===== src/rtl/rssb_ctrl_fsm.sv =====
// Control sequencer for the RSSB single-instruction processor: a Moore FSM driving datapath enables/selects.
// Optional single-step pause after each instruction is enabled by defining RSSB_STEP_EN.
module rssb_ctrl_fsm #(
  parameter int               WIDTH     = 8,
  parameter logic [WIDTH-1:0] HALT_ADDR = {WIDTH{1'b1}}
) (
  input  logic             clk,
  input  logic             rst,
  input  logic             start,
  input  logic             neg,
  input  logic [WIDTH-1:0] instr_data,
  input  logic             step,
  output logic             write_pc,
  output logic             sel_pc,
  output logic             write_op1,
  output logic             write_acc,
  output logic             write_mem,
  output logic             sel_mem,
  output logic             busy,
  output logic             halted,
  output logic [WIDTH-1:0] retired
);

  typedef enum logic [2:0] {
    S_IDLE   = 3'd0,
    S_FETCH  = 3'd1,
    S_DECODE = 3'd2,
    S_READ   = 3'd3,
    S_EXEC   = 3'd4,
    S_PCUPD  = 3'd5,
    S_HALT   = 3'd6,
    S_PAUSE  = 3'd7
  } state_t;

  state_t           state_reg, state_next;
  logic             neg_q_reg;
  logic [WIDTH-1:0] retired_reg;

  always_ff @(posedge clk) begin
    if (rst) begin
      state_reg   <= S_IDLE;
      neg_q_reg   <= 1'b0;
      retired_reg <= '0;
    end else begin
      state_reg <= state_next;
      // Borrow is only meaningful while the subtractor result is being written back.
      if (state_reg == S_EXEC)
        neg_q_reg <= neg;
      if (state_reg == S_PCUPD)
        retired_reg <= retired_reg + 1'b1;
    end
  end

`ifndef RSSB_STEP_EN
  logic unused_step;
  assign unused_step = step;
`endif

  always_comb begin
    state_next = state_reg;
    write_pc   = 1'b0;
    sel_pc     = 1'b0;
    write_op1  = 1'b0;
    write_acc  = 1'b0;
    write_mem  = 1'b0;
    sel_mem    = 1'b0;
    busy       = 1'b0;
    halted     = 1'b0;
    case (state_reg)
      S_IDLE: begin
        if (start)
          state_next = S_FETCH;
      end
      S_FETCH: begin
        busy       = 1'b1;
        state_next = S_DECODE;
      end
      S_DECODE: begin
        busy       = 1'b1;
        write_op1  = 1'b1;
        // op1 is latched even for the halt operand.
        state_next = (instr_data == HALT_ADDR) ? S_HALT : S_READ;
      end
      S_READ: begin
        busy       = 1'b1;
        sel_mem    = 1'b1;
        state_next = S_EXEC;
      end
      S_EXEC: begin
        busy       = 1'b1;
        sel_mem    = 1'b1;
        write_mem  = 1'b1;
        write_acc  = 1'b1;
        state_next = S_PCUPD;
      end
      S_PCUPD: begin
        busy       = 1'b1;
        write_pc   = 1'b1;
        sel_pc     = neg_q_reg;
`ifdef RSSB_STEP_EN
        state_next = S_PAUSE;
`else
        state_next = S_FETCH;
`endif
      end
      S_HALT: begin
        halted = 1'b1;
      end
`ifdef RSSB_STEP_EN
      S_PAUSE: begin
        busy = 1'b1;
        if (step)
          state_next = S_FETCH;
      end
`endif
      default: begin
        state_next = S_IDLE;
      end
    endcase
  end

  assign retired = retired_reg;

endmodule


===== config.mk =====
export PLATFORM = asap7
export DESIGN_NAME = rssb_ctrl_fsm
export DESIGN_NICKNAME = d
export VERILOG_FILES = /design/src/rtl/rssb_ctrl_fsm.sv
export SDC_FILE = /design/constraint.sdc
export NUM_CORES = 1
export LEC_CHECK = 0
export ABC_AREA = 1
export ABC_CLOCK_PERIOD_IN_PS = 165
export CORE_UTILIZATION = 60
export CORNER = BC
export CTS_CLUSTER_DIAMETER = 50
export DETAILED_ROUTE_END_ITERATION = 10
export DONT_BUFFER_PORTS = 1
export PLACE_DENSITY = 0.81
export SYNTH_ARGS = -nofsm -noshare
export SYNTH_HDL_FRONTEND = slang
export SYNTH_SLANG_ARGS = --single-unit

===== constraint.sdc =====
# times in ps, capacitances in fF
create_clock -name clk -period 165 [get_ports clk]
set_input_delay 33 -clock clk [delete_from_list [all_inputs] [get_ports clk]]
set_output_delay 33 -clock clk [all_outputs]
set_load 0.5 [all_outputs]

==> results of run 1 <==
==> final timing paths <==
check / startpoint / slack [ps] / endpoint / cells past startpoint
setup / recovery: state_reg[1] / -10 / busy / 4
hold / removal: rst / 8 / retired[2] / 2
setup reg to reg: state_reg[1] / 5 / retired[4] / 7
hold reg to reg: retired[6] / 36 / retired[6] / 1
==> cell families (layout without fill, tap and decap cells) <==
logic type             Yosys count  in the layout  synth area share [%]
and+or+nand+nor                 46             46                 41.46
buffers and inverters           18             28                 10.78
AOI/OAI and AO/OA               17             17                 16.94
DFF                             12             12                 30.81
==> cell usage in the layout, fill, tap and decap left out <==
cell type  instances
OAI21x1            5
BUFx4f             1
AOI21x1            8
AND3x2             1
BUFx2              4
INVx6              1
NOR2x1            11
OR3x1              1
NOR2x2             3
NAND2x1           11
INVx2              1
BUFx6f             3
NAND3x1            3
OR2x4              1
INVx1             11
INVx5              1
BUFx3              6
NAND2x2            5
AND2x2             5
AND3x1             4
AO21x1             3
DFFHQNx1           9
NOR3x1             1
DFFHQNx2           3
OAI22x1            1
==> per-stage QoR <==
step           area [sq um]  power (mW)  hold slack, ps
2_1_floorplan         11.36      0.1702           27.73
3_3_place_gp          12.01      0.1730           28.27
3_5_place_dp          12.01      0.1736           28.30
4_1_cts               13.21      0.2449           8.122
5_1_grt               13.30      0.2523           8.210
6_report              13.30      0.2463           8.291
==> worst max-delay path, delay by kind of cell, from the launching register on <==
family	cells	cell delay (ps)
AND/OR/NAND/NOR	2	31
buffers and inverters	2	24
flip-flops	1	56
==> power by group through the flow <==
stage	clock (mW)	combinational (mW)	sequential, mW
finish	0.0586	0.0646	0.123
global route	0.0618	0.0673	0.123
detailed placement	0	0.0479	0.126
global placement	0	0.0475	0.126
floorplan	0	0.0480	0.122
CTS	0.0586	0.0635	0.123
==> final cells by class <==
type	instances	share of cell area [%]
Multi-Input combinational cell	63	50.77
Tap cell	30	6.579
Inverter	14	5.702
Sequential cell	12	26.64
Clock buffer	3	1.645
Timing Repair Buffer	11	8.662
==> what timing repair did <==
action,CTS,global route
pin swaps,5,2
setup buffers,7,0
endpoints found under the hold margin,1,0
setup endpoints to repair,5,5
hold buffers,1,0
resized for setup,7,2
==> metal layers <==
metal  up-vias  GRT usage [%]  wire length, microns
M1         309              -                     -
M2         389          12.04                    69
M3          51          12.12                    91
M4          21          3.299                    19
M5           0          2.845                    14
M6           0              0                     0
M7           -              0                     0
==> reports/qor_table.md, run 1 <==
| Result | Reported | Unit |
|---|---|---|
| Portion of the post-synthesis area used by sequential elements | 30.81 | % |
| Aggregate routed wire length | 194 | microns |
| Die Footprint | 40.32 | sq um |
| Max clock buf depth | 2 | - |
| Post-DRT Antenna Nets | 0 | - |
| P per Cell Area | 18520 | nW/um^2 |
| Via total after detailed routing | 770 | - |
| Post-route worst setup slack | -9.857 | ps |
| CTS Root Buffer Type | BUFx2 | - |
| Leftover overflow at the end of global routing | 0 | - |
| Wire length of the first global-routing pass | 319 | microns |
| Most common cell in the synthesized netlist | NAND2x1 | - |
| Area occupied by registers | 3.543 | sq um |
| Worst slew margin | 79.56 | % |
| Cells along the critical path | INVx5 > NOR2x2 > BUFx6f > OR3x1 | - |
| Fmax | 5719 | MHz |
| Vias per cell | 5.789 | - |
| Transition time at the pin with the least slew margin | 65.40 | ps |
| Failing checks | setup timing | - |
| Largest area contributor in the netlist | DFFHQNx1 | - |
| HPWL reported at the end of detailed placement | 152.9 | microns |
| Launching element type of the critical path | flip-flop | - |
| GRT Util Overall | 6.176 | % |
| Most common flop cell mapped by yosys | DFFHQNx1 | - |
| Worst slack at placement | 8.205 | ps |
| Leakage power | 8.433 | nW |
| Portion of total power attributed to combinational logic | 26.2 | % |
| Number of buffers added by the clock tree synthesis step | 3 | - |
| Worst min-delay path category | input port to flip-flop | - |
| Depth of the CTS H-tree | 1 | - |
| Post-synthesis cell count | 93 | - |
| Final core utilization | 76.00 | % |
| Buffers on Ports | 0 | - |
| Period Utilization, post-route | 106.0 | % |
| Maximum number of pins on one net before global-route repair | 10 | - |
| Syn_area_per_cell | 0.1221 | sq um |
| DIE HEIGHT | 6.350 | microns |
| CP max stage cell | DFFHQNx2 | - |
| Post-synth net total | 106 | - |
| Routed wire length per instance | 1.459 | microns |
| Period minus WS final | 174.9 | ps |
| Total negative slack | -24.24 | ps |
| Post-synthesis instance area | 11.36 | sq um |
| Fraction of power spent switching nets | 29.72 | % |
| Area of the core region | 17.50 | sq um |
| Max Clock Skew | 1.438 | ps |
| Register bit total from synthesis | 12 | - |
| Width of the chip | 6.350 | microns |
| Iteration-0 DRC count of the detailed router | 18 | - |
| Peak VDD IR | 7.296 | mV |
| Top cell type's share of synthesized area | 30.81 | % |
| Number of flip-flops in the largest register | 8 | - |
| Starting density of the core | 64.92 | % |
| Data arrival, critical path | 142 | ps |
| Post-synthesis async set-or-reset flop share | 0 | % |
| CP max FO | 4 | - |
| Final antenna diode count | 0 | - |
| Internal power component | 173.1 | uW |
| Final hold violation count | 0 | - |
| Worst-skew pair later-pin latency | 29 | ps |
| Sequential Power Share | 50.0 | % |
| Number of iterations in the first detailed-routing pass | 2 | - |
| Weighted congestion at the end of routability-driven global placement | 0.4919 | - |
| Reported max-cap violation count | 0 | - |
| Top-level I/O count | 29 | - |
| Fin. max-slew vios | 0 | - |
| CP Capture Type | primary output | - |
| Distinct cells, synth | 22 | - |
| Power share of the clock group | 23.8 | % |
| Share of final-layout standard cells stronger than drive strength 1 | 33.98 | % |
| Clock Sinks | 12 | - |
| Number of placement rows | 15 | - |
| Leading cell types by total area after synthesis | DFFHQNx1, NAND2x1, NOR2x1 | - |
| Final count of negative-setup-slack endpoints | 3 | - |
| Peak per-stage delay on the critical path | 56 | ps |
| Number of nets in the finished design | 118 | - |
| Net load switching power | 73.19 | uW |
| DRC violations left | 0 | - |
| Post-route non-filler standard cell count | 133 | - |
| Warnings, synthesis | 1 | - |
| Required time at the worst-slack endpoint | 132 | ps |
| Status | complete, but fails checks | - |
| Category of the most critical setup path | flip-flop to primary output | - |
| Area of the multi-input gates | 6.751 | sq um |
| Post-synthesis to final-layout area growth | 17.07 | % |
| CTS tree | built | - |
| Dpl cells | 122 | - |
| Vias in the first global route | 754 | - |
| Ranking of synthesized cells by instance count | NAND2x1, DFFHQNx1, INVx1 | - |
| Clock-pin slew of the registers on the worst-case setup and hold paths | 15 | ps |
| Filler cell count in the final layout | 89 | - |
| Unrepaired setup endpoints after global routing | yes | - |
(Power assumes the default switching activity.)
==> run 2, diff against run 1 <==
CORE_MARGIN = 1   (was not set)
PLACE_DENSITY = 0.84   (was 0.81)
==> run 2 against run 1 <==
Net effect:
- highest routed layer unchanged
- die area is the same
- clock power grew 33%
- fmax shrank 1.4%
- register-to-register slack is essentially flat
- final cell count grew 5.3%
- largest power group unchanged
- critical endpoint unchanged
- clock skew grew 1.1 ps
- sequential share of layout area shrank 1.6 points
- the run still ends with setup timing unresolved
- final area grew 6.4%
==> reports/qor_table.md, run 2 (synthesis gave the netlist of run 1 again) <==
| Result | Reported | Unit | Delta |
|---|---|---|---|
| Status | complete, but fails checks | - | unchanged |
| Failing checks | setup timing | - | unchanged |
| Final count of negative-setup-slack endpoints | 6 | - | was 3 |
| Iteration-0 DRC count of the detailed router | 1 | - | was 18 |
| Most used cells in the layout excluding fill and tap cells | BUFx3, INVx1, NAND2x1 | - | was INVx1, NOR2x1, NAND2x1 |
| Weighted congestion at the end of routability-driven global placement | 0.4940 | - | was 0.4919 |
| Reported max-cap violation count | 0 | - | unchanged |
| Critical path depth in cells | 4 | - | unchanged |
| Starting density of the core | 64.92 | % | unchanged |
| Period Utilization, post-route | 107.5 | % | was 106.0% |
| Share of final-layout standard cells stronger than drive strength 1 | 40.91 | % | was 33.98% |
| Transition time at the pin with the least slew margin | 64.13 | ps | was 65.40 ps |
| Number of flip-flops in the largest register | 8 | - | unchanged |
| Number of placement rows | 15 | - | unchanged |
| Cells on worst reg2reg path | 8 | - | was 7 |
| CP Capture Type | primary output | - | unchanged |
| Global route hottest layer | M2 | - | was M3 |
| Via total after detailed routing | 847 | - | was 770 |
| Cells along the critical path | BUFx3 > NAND2x2 > OAI22x1 > OR3x1 | - | was INVx5 > NOR2x2 > BUFx6f > OR3x1 |
| Depth of the CTS H-tree | 1 | - | unchanged |
| Number of iterations in the first detailed-routing pass | 2 | - | unchanged |
| Final antenna diode count | 0 | - | unchanged |
| Worst slew margin | 79.96 | % | was 79.56% |
| Post-route non-filler standard cell count | 140 | - | was 133 |
| Cell area reported after detailed placement | 12.01 | sq um | unchanged |
| Fin. max-slew vios | 0 | - | unchanged |
| Post-route design area | 14.14 | sq um | was 13.30 sq um |
| Top-level I/O count | 29 | - | unchanged |
| Dpl cells | 122 | - | unchanged |
| Launching element type of the critical path | flip-flop | - | unchanged |
| Filler cell count in the final layout | 94 | - | was 89 |
| Buffers on Ports | 0 | - | unchanged |
| Cell depth of the worst hold path | 2 | - | unchanged |
| Data arrival, critical path | 144 | ps | was 142 ps |
| Commonest non-fill, non-tap cell in the layout | BUFx3 | - |  |
| Clock Sinks | 12 | - | unchanged |
| HPWL reported at the end of detailed placement | 144.8 | microns | was 152.9 microns |
| Width of the chip | 6.350 | microns | unchanged |
| Post-route worst setup slack | -12.35 | ps | was -9.857 ps |
| P per Cell Area | 19400 | nW/um^2 | was 18520 nW/um^2 |
| Required time at the worst-slack endpoint | 132 | ps | about the same |
| Category of the most critical setup path | flip-flop to primary output | - | unchanged |
| Unrepaired setup endpoints after global routing | yes | - | unchanged |
| GRT Util Overall | 6.588 | % | was 6.176% |
| Critical path buffer and inverter count | 1 | - | was 2 |
| Max clock buf depth | 2 | - | unchanged |
| Period minus WS final | 177.4 | ps | was 174.9 ps |
| Worst Hold Margin | 5.928 | ps | was 8.291 ps |
| DIE HEIGHT | 6.350 | microns | unchanged |
| Clock-pin slew of the registers on the worst-case setup and hold paths | 18 | ps | was 15 ps |
| Peak VDD IR | 6.464 | mV | was 7.296 mV |
| CP max FO | 3 | - | was 4 |
| Final total power | 274.4 | uW | was 246.3 uW |
| Number of buffers added by the clock tree synthesis step | 3 | - | unchanged |
| Post-synthesis to final-layout area growth | 24.52 | % | was 17.07% |
| Maximum number of pins on one net before global-route repair | 10 | - | unchanged |
| Area of the core region | 17.50 | sq um | unchanged |
| Global-route track usage on M3 | 12.12 | % | unchanged |
| Final hold violation count | 0 | - | unchanged |
| Worst-skew pair later-pin latency | 31 | ps | was 29 ps |
| Vias in the first global route | 809 | - | was 754 |
| CTS Root Buffer Type | BUFx2 | - | unchanged |
| Fmax | 5639 | MHz | was 5719 MHz |
| Post-DRT Antenna Nets | 0 | - | unchanged |
| Routed wire length per instance | 1.464 | microns | was 1.459 microns |
| Routing usage on M4 | 4.124 | % | was 3.299% |
| Peak per-stage delay on the critical path | 49 | ps | was 56 ps |
| DRC violations left | 0 | - | unchanged |
| Wire length of the first global-routing pass | 333 | microns | was 319 microns |
| Vias per cell | 6.050 | - | was 5.789 |
| Cell family with most CP delay | flip-flops | - | unchanged |
| Number of nets in the finished design | 124 | - | was 118 |
| Final core utilization | 80.83 | % | was 76.00% |
| Die Footprint | 40.32 | sq um | unchanged |
| CP max stage cell | DFFHQNx2 | - | unchanged |
| Worst min-delay path category | input port to flip-flop | - | unchanged |
| Aggregate routed wire length | 205 | microns | was 194 microns |
| M2 track demand over resource | 12.21 | % | was 12.04% |
| Leftover overflow at the end of global routing | 0 | - | unchanged |
| Max Clock Skew | 2.519 | ps | was 1.438 ps |
| CTS tree | built | - | unchanged |
| Leakage power | 9.546 | nW | was 8.433 nW |
==> run 2: report_power, final <==
group / total, mW / switching, mW / internal, mW
clock: 0.0781 / 0.0391 / 0.0390
sequential: 0.122 / 0.00642 / 0.116
combinational: 0.0742 / 0.0370 / 0.0372
==> run 2: cell type report <==
class,count,area (sq um),area share (%)
timing repair buffer,17,1.706,12.06
clock buffer,4,0.3353,2.371
sequential,12,3.543,25.05
inverter,14,0.7582,5.361
tap,30,0.8748,6.186
multi-input combinational,63,6.926,48.97
==> run 2: worst reg2reg max path, stage by stage, from the launching register on <==
cell,delay (ps)
DFFHQNx2,50
BUFx6f,18
INVx6,7
BUFx6f,13
NAND2x2,8
BUFx3,13
BUFx3,13
AND3x1,18
AND2x2,15
==> run 2: layer usage <==
layer  wire, microns  vias up
M1                 -      322
M2                62      434
M3                97       66
M4                27       25
M5                17        0
M6                 0        0
M7                 0        -
==> run 2: path summary, 6_finish.rpt <==
kind / from / to / slack [ps]
setup reg to reg: state_reg[2] / state_reg[0] / 5
hold / removal: rst / retired[2] / 6
hold reg to reg: retired[6] / retired[6] / 37
setup / recovery: state_reg[0] / busy / -12
==> run 2: repair_timing <==
item,4_1_cts,5_1_grt
resized for setup,9,5
setup buffers,9,4
hold buffers,1,0
pin swaps,4,5
endpoints found under the setup margin,5,7
endpoints found under the hold margin,1,0
==> run 2: through the flow <==
step                      setup TNS [ps]  setup WS [ps]
after CTS                         -21.95         -11.22
after detailed placement               0          5.288
after floorplan                        0          16.54
after global placement                 0          7.408
final                             -29.24         -12.35
after global routing              -54.23         -16.61
==> run 3, diff against run 2 <==
GPL_TIMING_DRIVEN = 0   (was not set)
SETUP_SLACK_MARGIN = 20.0   (was not set)
==> run 3 against run 2 <==
Net effect:
- the flow still finishes with violations (setup timing)
- total power decreased by 0.99%
- critical endpoint unchanged
- clock skew decreased by 0.41 ps
- count of clock-buffer cells in the layout unchanged
- worst hold slack got worse by 0.29 ps
==> reports/qor_table.md, run 3 (synthesis gave the netlist of run 1 again) <==
| Result | Reported | Unit | Delta |
|---|---|---|---|
| Status | complete, but fails checks | - | unchanged |
| Failing checks | setup timing | - | unchanged |
| DRC violations left | 0 | - | unchanged |
| Fin. max-slew vios | 0 | - | unchanged |
| Worst min-delay path category | input port to flip-flop | - | unchanged |
| Aggregate routed wire length | 193 | microns | was 205 microns |
| Fmax | 5792 | MHz | was 5639 MHz |
| Iteration-0 DRC count of the detailed router | 3 | - | was 1 |
| Most used cells in the layout excluding fill and tap cells | INVx1, DFFHQNx1, NOR2x1, NAND2x1 | - | was BUFx3, INVx1, NAND2x1 |
| Leakage power | 9.797 | nW | was 9.546 nW |
| Maximum number of pins on one net before global-route repair | 10 | - | unchanged |
| Category of the most critical setup path | flip-flop to primary output | - | unchanged |
| Worst slew margin | 79.46 | % | was 79.96% |
| Number of flip-flops in the largest register | 8 | - | unchanged |
| Final hold violation count | 0 | - | unchanged |
| Origin of the worst min-delay path | rst | - | unchanged |
| Worst reg2reg path startpoint | state_reg[0] | - | was state_reg[2] |
| Worst slack at placement | 9.587 | ps | was 5.288 ps |
| Unrepaired setup endpoints after global routing | yes | - | unchanged |
| Wire length of the first global-routing pass | 309 | microns | was 333 microns |
| Final antenna diode count | 0 | - | unchanged |
| CTS tree | built | - | unchanged |
| Number of buffers added by the clock tree synthesis step | 3 | - | unchanged |
| CP Capture Type | primary output | - | unchanged |
| Worst setup path startpoint | state_reg[0] | - | unchanged |
| Period Utilization, post-route | 104.6 | % | was 107.5% |
| Die Footprint | 40.32 | sq um | unchanged |
| Post-route worst setup slack | -7.647 | ps | was -12.35 ps |
| Area of the core region | 17.50 | sq um | unchanged |
| Number of iterations in the first detailed-routing pass | 2 | - | unchanged |
| Vias per cell | 5.683 | - | was 6.050 |
| Total negative slack | -20.77 | ps | was -29.24 ps |
| Post-synthesis to final-layout area growth | 25.03 | % | was 24.52% |
| GRT Util Overall | 6.032 | % | was 6.588% |
| Buffers on Ports | 0 | - | unchanged |
| Data arrival, critical path | 140 | ps | was 144 ps |
| Weighted congestion at the end of routability-driven global placement | 0.4907 | - | was 0.4940 |
| Period minus WS final | 172.6 | ps | was 177.4 ps |
| Peak VDD IR | 8.617 | mV | was 6.464 mV |
| Final count of negative-setup-slack endpoints | 5 | - | was 6 |
| Leftover overflow at the end of global routing | 0 | - | unchanged |
| Starting density of the core | 64.92 | % | unchanged |
| Required time at the worst-slack endpoint | 132 | ps | about the same |
| Max clock buf depth | 2 | - | unchanged |
| Vias in the first global route | 748 | - | was 809 |
| Final core utilization | 81.17 | % | was 80.83% |
| Clock Sinks | 12 | - | unchanged |
| Routed wire length per instance | 1.388 | microns | was 1.464 microns |
| CP max FO | 3 | - | unchanged |
| Reported max-cap violation count | 0 | - | unchanged |
| Number of nets in the finished design | 123 | - | was 124 |
| Max Clock Skew | 2.113 | ps | was 2.519 ps |
| Depth of the CTS H-tree | 1 | - | unchanged |
| DIE HEIGHT | 6.350 | microns | unchanged |
| Number of placement rows | 15 | - | unchanged |
| CTS Root Buffer Type | BUFx2 | - | unchanged |
| Top-level I/O count | 29 | - | unchanged |
| P per Cell Area | 19130 | nW/um^2 | was 19400 nW/um^2 |
| Share of final-layout standard cells stronger than drive strength 1 | 37.61 | % | was 40.91% |
| Post-DRT Antenna Nets | 0 | - | unchanged |
| Register-to-register setup slack | 5 | ps | about the same |
| Transition time at the pin with the least slew margin | 65.72 | ps | was 64.13 ps |
| HPWL reported at the end of detailed placement | 144.4 | microns | was 144.8 microns |
| Clock-pin slew of the registers on the worst-case setup and hold paths | 17 | ps | was 18 ps |
| Launching element type of the critical path | flip-flop | - | unchanged |
| Via total after detailed routing | 790 | - | was 847 |
| Worst-skew pair later-pin latency | 31 | ps | about the same |
| Width of the chip | 6.350 | microns | unchanged |
## run 3: cell count changes in the layout (fill, tap and decap cells not counted), sizes merged
cell / before / now
BUF: 21 / 20
## run 3: timing repair
action | 4_1_cts | 5_1_grt
gates resized for setup | 8 | 6
hold endpoints to repair | 1 | 0
hold buffers | 1 | 0
cloned | 0 | 0
setup buffers | 8 | 3
pin swaps | 2 | 2
endpoints found under the setup margin | 9 | 15
## run 3: worst paths after layout
path             endpoint  depth (start not counted)
min          state_reg[2]                          2
min reg2reg    retired[6]                          1
max reg2reg    retired[4]                          7
max                  busy                          4
## run 3: final cells by class
class	instances	area [sq um]
plain buffers	4	0.5103
well taps	30	0.8748
clock buffers	4	0.3353
fillers	87	3.295
repair buffers	12	1.327
inverters	14	0.7727
flip-flops and latches	12	3.514
multi-input cells	63	6.867
## run 3: report_power, final
part / switching [mW] / leakage (nW) / internal (mW)
clock network: 0.0387 / 0.217 / 0.0390
registers: 0.00368 / 2.01 / 0.115
logic: 0.0381 / 7.57 / 0.0371
## run 3: routing by layer
layer / track usage (%) / routed length (microns)
M2: 12.87 / 73
M3: 9.539 / 80
M4: 3.711 / 21
M5: 4.110 / 17
M6: 0 / 0
M7: 0 / 0
## run 3: critical path, cell delays in order, from the launching register on
cell and delay, ps:
DFFHQNx2 51, INVx3 11, NAND2x2 10, OAI22x1 14, OR3x1 22
## run 3: metrics by stage
| step | std cells | hold WS [ps] | power [mW] | cell area [sq um] |
|---|---|---|---|---|
| 3_3_place_gp | 123 | 28.18 | 0.1737 | 12.25 |
| 2_1_floorplan | 93 | 27.73 | 0.1706 | 11.37 |
| 4_1_cts | 136 | 5.272 | 0.2652 | 13.59 |
| 5_1_grt | 139 | 3.959 | 0.2797 | 14.20 |
| 6_report | 139 | 5.638 | 0.2717 | 14.20 |
| 3_5_place_dp | 123 | 28.18 | 0.1741 | 12.25 |
